==> src/rtl/serial_adder.sv <==
// Bit-serial adder: one full-adder slice plus a carry flop, LSB first.
// Optional signed-overflow output enabled by SERIAL_ADDER_OVF_EN.
module serial_adder #(
  parameter int unsigned WIDTH = 8
) (
  input  logic             clk,
  input  logic             reset,
  input  logic             start,
  input  logic [WIDTH-1:0] a,
  input  logic [WIDTH-1:0] b,
  input  logic             cin,
  output logic             busy,
  output logic             done,
  output logic [WIDTH-1:0] sum,
  output logic             cout
`ifdef SERIAL_ADDER_OVF_EN
  ,
  output logic             ovf
`endif
);

  localparam int unsigned CW = $clog2(WIDTH + 1);
  localparam logic [CW-1:0] LAST = CW'(WIDTH - 1);

  typedef enum logic [1:0] {
    IDLE,
    RUN,
    DONE
  } state_e;

  state_e           state_q, state_d;
  logic [CW-1:0]    cnt_q, cnt_d;
  logic [WIDTH-1:0] opa_q, opa_d;
  logic [WIDTH-1:0] opb_q, opb_d;
  logic [WIDTH-1:0] psum_q, psum_d;
  logic [WIDTH-1:0] sum_q, sum_d;
  logic             carry_q, carry_d;
  logic             cout_q, cout_d;
  logic             s_bit;
  logic             c_bit;
`ifdef SERIAL_ADDER_OVF_EN
  logic             ovf_q, ovf_d;
`endif

  always_comb begin
    state_d = state_q;
    cnt_d   = cnt_q;
    opa_d   = opa_q;
    opb_d   = opb_q;
    psum_d  = psum_q;
    sum_d   = sum_q;
    carry_d = carry_q;
    cout_d  = cout_q;
`ifdef SERIAL_ADDER_OVF_EN
    ovf_d   = ovf_q;
`endif
    s_bit   = opa_q[0] ^ opb_q[0] ^ carry_q;
    c_bit   = (opa_q[0] & opb_q[0]) |
              (opa_q[0] & carry_q) |
              (opb_q[0] & carry_q);
    unique case (state_q)
      IDLE, DONE: begin
        if (start) begin
          opa_d   = a;
          opb_d   = b;
          carry_d = cin;
          cnt_d   = '0;
          psum_d  = '0;
          state_d = RUN;
        end else begin
          state_d = IDLE;
        end
      end
      RUN: begin
        carry_d = c_bit;
        psum_d  = (psum_q >> 1) |
                  (WIDTH'(s_bit) << (WIDTH - 1));
        opa_d   = opa_q >> 1;
        opb_d   = opb_q >> 1;
        cnt_d   = cnt_q + CW'(1);
        if (cnt_q == LAST) begin
          sum_d   = psum_d;
          cout_d  = c_bit;
`ifdef SERIAL_ADDER_OVF_EN
          // carry_q is the carry into the MSB slice here
          ovf_d   = carry_q ^ c_bit;
`endif
          state_d = DONE;
        end
      end
      default: state_d = IDLE;
    endcase
  end

  always_ff @(posedge clk) begin
    if (reset) begin
      state_q <= IDLE;
      cnt_q   <= '0;
      opa_q   <= '0;
      opb_q   <= '0;
      psum_q  <= '0;
      sum_q   <= '0;
      carry_q <= 1'b0;
      cout_q  <= 1'b0;
`ifdef SERIAL_ADDER_OVF_EN
      ovf_q   <= 1'b0;
`endif
    end else begin
      state_q <= state_d;
      cnt_q   <= cnt_d;
      opa_q   <= opa_d;
      opb_q   <= opb_d;
      psum_q  <= psum_d;
      sum_q   <= sum_d;
      carry_q <= carry_d;
      cout_q  <= cout_d;
`ifdef SERIAL_ADDER_OVF_EN
      ovf_q   <= ovf_d;
`endif
    end
  end

  assign busy = (state_q == RUN);
  assign done = (state_q == DONE);
  assign sum  = sum_q;
  assign cout = cout_q;
`ifdef SERIAL_ADDER_OVF_EN
  assign ovf  = ovf_q;
`endif

endmodule

==> config.mk <==
export PLATFORM = ihp-sg13g2
export DESIGN_NAME = serial_adder
export DESIGN_NICKNAME = d
export VERILOG_FILES = /design/src/rtl/serial_adder.sv
export SDC_FILE = /design/constraint.sdc
export NUM_CORES = 1
export LEC_CHECK = 0
export ABC_AREA = 1
export BUFFER_PORTS_ARGS = -buffer_cell sg13g2_buf_2
export CAP_MARGIN = 5
export CORE_MARGIN = 25
export CORE_UTILIZATION = 50
export CTS_BUF_LIST = sg13g2_buf_8
export CTS_CLUSTER_SIZE = 4
export DETAILED_ROUTE_END_ITERATION = 8
export MAX_ROUTING_LAYER = Metal4
export PLACE_DENSITY_LB_ADDON = 0.12
export SYNTH_ARGS = -nofsm -noshare
export SYNTH_HDL_FRONTEND = slang
export SYNTH_SLANG_ARGS = --single-unit
==> constraint.sdc <==
create_clock -name clk -period 1.4 [get_ports clk]
set_clock_uncertainty 0.05 [all_clocks]
set_input_delay 0.14 -clock clk [delete_from_list [all_inputs] [get_ports clk]]
set_output_delay 0.14 -clock clk [all_outputs]
set_load 0.01 [all_outputs]
==> metrics.txt, run 1 <==
run status=finished, final reports clean; Setup CP Type=reg -> reg; WL Metal3=2.698 mm; mux contribution to synthesized area=0; worst setup margin=0.2214 ns; WHS Path Cells=2; WP buf/inv=3; hold path start=reset; WL Metal2=3.087 mm; H-tree levels=3; Worst R2R End=psum_q[7]$_SDFFE_PP0P_; Die Ht=131.2 um; crit path DAT=1.18 ns; nets=303; Simple-Gate Fraction of Synth Area=0.2145; xor/xnor share of the synthesized area=0; top-count cell post-synth=dfrbpq_1; Pins Over Slew Limit=0; Cell Chain, Critical Path=inv_4, nor2_2, buf_1, buf_1, nand3_1, a21oi_1; Clock Pin Slew Worst Setup and Hold Paths=0.03 ns; top_reg_cell synth=dfrbpq_1; final core utilization=0.6380; Seq/Total Area, Yosys=0.5793; CTS tree=done; Antenna diodes=0; Area growth syn-to-layout=23.82%; Clk Latency, worst-skew pair=0.17 ns; share of layout cells above drive strength 1=0.1879; IO Count=31; pins over their fanout limit=0; Core Rows=21; Fill cells=~360; gr usage total=0.06952; Worst path max stage delay=0.20 ns; worst-path fanout max=8; Initial Util=0.5153; Worst Setup Start Kind=flop; CORE AREA=6401 um2; vias in the first global route=roughly 1.6k; Hold EP=psum_q[7]$_SDFFE_PP0P_; synth cell count leaders=dfrbpq_1 (39), nor2_1 (27), nor3_1 (27), o21ai_1 (26), inv_1 (12); iteration-0 DRC count of the detailed router=96; syn_area_per_cell=17.00 um2; setup TNS=0 ns; Final HPWL DP=4.630 mm; Synth Register Bits=39; Yosys top cell by area=dfrbpq_1; Final Setup Violations=0; Max Clock Freq=approximately 0.85 GHz; total CTS buffers=9; WL Metal4=88 um; crit end category=flop; post-synth top area share=0.5793; CTS Sinks=39; Worst R2R Setup Slack=between 0.2 and 0.25 ns; CP top delay family=buffers and inverters; PnR Total Power=2527 uW; wire length per cell=20.83 um; Final min period=1.179 ns; die area=17,220 um2; ranking of synthesized cells by area=dfrbpq_1 (58%), nor3_1 (7.4%), o21ai_1 (7.2%); Gate Count Post-Synth=about 190; normalized max-slew margin=0.9152; maximum root-to-sink buffer count=2; worst-margin pin slew=0.2125 ns; Max-cap violations=0; required time of the critical path=1.40 ns; combinational family with the most area after synthesis=simple AND/OR/NAND/NOR gates; Peak VDD IR=8.988 mV; R2R Path Start=state_q[0]$_SDFFE_PP0P_; Clock Tree Root=buf_8; post_cts resized=0; Cell Area, Synth=3299 um2; crit path max-delay cell type=dfrbpq_1; post-route ant nets=0; crit-path most repeated cell=buf_1; largest net degree at the start of global routing=9; Post-CTS Setup Inserts=0; Hold Crit Class=in -> reg; worst-case reg-to-reg path depth=6; worst slack, placed=0.2334 ns; via count=~1.5k; gr ovfl total=0; Leak=0.1592 uW; number of hold violations in the final report=0; TAP cells=0; first-pass GRT wire length=approximately 9.7 mm; Synth cell types=22; post-synthesis compound-gate area fraction=0.1292; die span in x=131.2 um; drt via density=approximately 5.4; DR DRC count=0; Post-Layout Cell Count=282; RSZ-0062 raised after global routing=no; Placed Cells=approximately 270; I/O Buffers=30; Post-CTS Hold Buffers=0; PwrDens=618.7 nW/um2; final WL=5.875 mm; first-pass iteration count of the detailed router=4; Synthesis Warnings=1; gpl congestion=0.5943; fin crit share=0.8419; antenna violations before repair=0
## report_power, final
part | internal, uW | switching (uW)
registers | 1580 | 21.9
logic | 62.9 | 113
clock network | 473 | 278
## worst reg2reg max path, delay by kind of cell, from the launching register on
kind	cells	stage delay, ns
and+or+nand+nor	2	0.31
buffers and inverters	3	0.43
DFF	1	0.20
AOI/OAI and AO/OA	1	0.08
## cell usage in the layout, fill, tap and decap left out, drive strengths merged
master and count:
inv 18, tiehi 39, a22oi 9, buf 59, nor2b 3, o21ai 26, nand2 11, a21oi 7
a221oi 2, nand3 11, nor2 30, nand2b 1, nor3 27, dfrbpq 39
## how the worst max path moves through the flow
stage                            startpoint                endpoint  slack (ns)  cells after the start
floorplan           state_q[0]$_SDFFE_PP0P_       cout$_SDFFE_PP0P_        0.55                      7
global placement    state_q[0]$_SDFFE_PP0P_   opa_q[0]$_SDFFE_PP0P_        0.28                      6
detailed placement  state_q[0]$_SDFFE_PP0P_   opa_q[0]$_SDFFE_PP0P_        0.23                      6
CTS                 state_q[0]$_SDFFE_PP0P_   opa_q[0]$_SDFFE_PP0P_        0.22                      6
global route        state_q[0]$_SDFFE_PP0P_   opb_q[0]$_SDFFE_PP0P_        0.11                      6
finish              state_q[0]$_SDFFE_PP0P_  psum_q[7]$_SDFFE_PP0P_        0.22                      6
## metrics by stage
step                cell area [um2]  hold slack, ns
finish                         4084         0.07250
global route                   4084         0.07357
CTS                            4084         0.06418
detailed placement             3866          0.2383
global placement               3866          0.2321
floorplan                      3574          0.1487
## area by class of cell
class / count / area, um2 / share of cell area
Sequential cell: 39 / 1911 / 0.4678
Multi-Input combinational cell: 127 / 1134 / 0.2777
Tie cell: 39 / 283.0 / 0.06930
Inverter: 17 / 119.8 / 0.02932
Timing Repair Buffer: 50 / 419.1 / 0.1026
Clock buffer: 9 / 212.3 / 0.05198
Clock inverter: 1 / 5.443 / 0.001333
## cells by family (layout without fill, tap and decap cells)
logic type | count (synthesis) | after routing
other cells | 1 | 39
buf+inv | 27 | 77
compound gates | 44 | 44
simple gates | 83 | 83
flops | 39 | 39
## per-layer routing
metal / global-route usage / vias up / part of all wire
Metal4: 0 / 0 / 0.015
Metal3: 0.08444 / 19 / 0.46
Metal5: - / - / 0
Metal2: 0.1197 / 665 / 0.53
Metal1: - / 832 / -
## sequential cells by signal, indices dropped and copies added (netlist names)
signal   cells
psum_q       7
state_q      2
opa_q        8
cout         1
opb_q        8
cnt_q        4
sum          8
carry_q      1
Power figures use the tool's default switching activity.
==> inputs of run 2 (changes only) <==
==> constraint.sdc (replaced) <==
create_clock -name clk -period 1 [get_ports clk]
set_clock_uncertainty 0.05 [all_clocks]
set_input_delay 0.1 -clock clk [delete_from_list [all_inputs] [get_ports clk]]
set_output_delay 0.1 -clock clk [all_outputs]
set_load 0.01 [all_outputs]
==> run 2 against run 1 <==
Combinational power increased by 88%. Via count grew 4.0%. Power up 44%. Die area unchanged. Utilization rose by 5.4 points. Wire length rose by 8.9%. Sequential power rose by 40%. Setup slack got worse by 0.20 ns. Register-to-register slack worse by 0.20 ns. Non-clock buffer count increased by 15. Final area up 8.5%. Critical endpoint is now sum[7]$_SDFFE_PP0P_. Largest cell class unchanged.
==> metrics.txt, run 2 (synthesized netlist as in run 1, its figures left out) <==
iteration-0 DRC count of the detailed router=57 (-41%); Initial Util=0.5153 (unchanged); Placed Cells=275 (+1.1%); required time of the critical path=1.00 ns (-0.40 ns); total CTS buffers=9 (unchanged); Final Setup Violations=0 (unchanged); maximum root-to-sink buffer count=2 (unchanged); largest net degree at the start of global routing=9 (unchanged); worst-margin pin slew=0.1585 ns (-0.05405 ns); crit end category=flop; P_sw=614.8 uW (+49%); Clock Pin Slew Worst Setup and Hold Paths=0.03 ns (about the same); number of hold violations in the final report=0 (unchanged); most frequent cells in the layout=tiehi (39), buf_2 (38), dfrbpq_1 (36), o21ai_1 (26), nor2_1 (23); post-route ant nets=0 (unchanged); Antenna diodes=0 (unchanged); via count=1,577 (+4.0%); vias in the first global route=1,634 (+0.18%); crit path max-delay cell type=dfrbpq_2; share of layout cells above drive strength 1=0.2929 (+0.1050); normalized max-slew margin=0.9368 (+0.02156); PnR Total Power=3635 uW (+44%); worst slack, placed=-0.03924 ns (-0.2727 ns); internal cell power=3020 uW (+43%); final core utilization=0.6925 (+0.05442); Leak=0.1503 uW (-5.6%); run status=finished, final reports clean; worst setup margin=0.01675 ns (-0.2046 ns); die span in x=131.2 um (unchanged); drt via density=5.310 (-1.2%); Worst R2R Setup Slack=0.02 ns (-0.20 ns); WL Metal4=101 um (+15%); Max Clock Freq=1.017 GHz (+20%); Max-cap violations=0 (unchanged); Peak VDD IR=7.441 mV (-17%); Fill cells=312 (-14%); gr ovfl total=0 (unchanged); pins over their fanout limit=0 (unchanged); first-pass GRT wire length=9.813 mm (+0.74%); Comb pwr share=0.091 (+0.021); Final HPWL DP=4.612 mm (-0.41%); Pins Over Slew Limit=0 (unchanged); PwrDens=820.1 nW/um2 (+33%); IO Count=31 (unchanged); DR DRC count=0 (unchanged); Area growth syn-to-layout=34.38%; H-tree levels=3 (unchanged); CTS Sinks=39 (unchanged); gr usage total=0.07121 (+0.001682); I/O Buffers=30 (unchanged); CORE AREA=6401 um2 (unchanged); gpl congestion=0.5995 (+0.87%); Final min period=0.9832 ns (-0.1954 ns); multi-input gate area in the final layout=1219 um2 (+7.5%); RSZ-0062 raised after global routing=yes; Worst path max stage delay=0.19 ns (about the same); Clk network pwr share=0.292 (-0.005); TAP cells=0 (unchanged); Post-CTS Hold Buffers=0 (unchanged); crit path DAT=0.98 ns (-0.20 ns); Worst Setup Start Kind=flop; CTS tree=done; wire length per cell=21.55 um (+3.4%); WL Metal3=2.712 mm (+0.52%); die area=17,220 um2 (unchanged); worst-path fanout max=4 (-4); switch share=0.1691 (+0.005794); Hold Crit Class=in -> reg; most common cell after layout, fill and taps aside=tiehi; Clock Tree Root=buf_8; Reg power frac=0.617 (-0.016); final WL=6.399 mm (+8.9%); first-pass iteration count of the detailed router=4 (unchanged); Post-Layout Cell Count=297 (+5.3%); Cell Chain, Critical Path=inv_4, nor2_2, buf_8, buf_1, nand2_2, buf_2, a21oi_1, nor2_1; Setup CP Type=reg -> reg; Core Rows=21 (unchanged); antenna violations before repair=0 (unchanged); Clk Latency, worst-skew pair=0.17 ns (about the same); Sequential Area=1916 um2 (+0.29%); Die Ht=131.2 um (unchanged); fin crit share=0.9832 (+0.1414); nets=318 (+5.0%); WL Metal2=3.586 mm (+16%)
## run 2: worst max-delay path: cells and delay by family, from the launching register on
kind	cells	cell delay [ns]
buffers and inverters	4	0.32
AND/OR/NAND/NOR	3	0.22
flip-flops	1	0.19
AO/OA/AOI/OAI	1	0.07
## run 2: per-stage QoR
| step | TNS (ns) | instance area (um2) | hold WS [ns] |
|---|---|---|---|
| finish | 0 | 4433 | 0.06672 |
| global route | -0.2619 | 4433 | 0.06649 |
| CTS | 0 | 4222 | 0.05955 |
| detailed placement | -0.1561 | 3932 | 0.2364 |
| global placement | -0.07015 | 3932 | 0.2349 |
| floorplan | 0 | 3574 | 0.1087 |
## run 2: final cells by class
class                   count  area share
clock inverters             1    0.001228
clock buffers               9     0.04789
flip-flops and latches     39      0.4323
multi-input cells         127      0.2751
repair buffers             65      0.1527
tie cells                  39     0.06386
inverters                  17     0.02702
## run 2: final timing paths
check | endpoint | cells after the start | from
worst max register to register | sum[7]$_SDFFE_PP0P_ | 8 | state_q[0]$_SDFFE_PP0P_
worst max-delay path | sum[7]$_SDFFE_PP0P_ | 8 | state_q[0]$_SDFFE_PP0P_
worst min register to register | sum[4]$_SDFFE_PP0P_ | 2 | sum[4]$_SDFFE_PP0P_
worst min-delay path | psum_q[2]$_SDFFE_PP0P_ | 2 | reset
## run 2: timing repair
action                     in CTS  in global routing
setup endpoints to repair      27                 36
pin swaps                       1                  9
setup buffers                   5                  7
gates resized for setup         3                 26
hold endpoints to repair        0                  0
## run 2: metal layers
metal,up-vias,GRT usage,share of wire
Metal5,-,-,0
Metal2,698,0.1295,0.56
Metal3,19,0.08118,0.42
Metal1,860,-,-
Metal4,0,0,0.016
## run 2: power by group through the flow
| stage | logic, uW | clock network (uW) | registers (uW) |
|---|---|---|---|
| floorplan | 186 | 0 | 2250 |
| global placement | 257 | 0 | 2260 |
| detailed placement | 261 | 0 | 2260 |
| CTS | 275 | 1080 | 2240 |
| global route | 365 | 1140 | 2250 |
| finish | 331 | 1060 | 2240 |
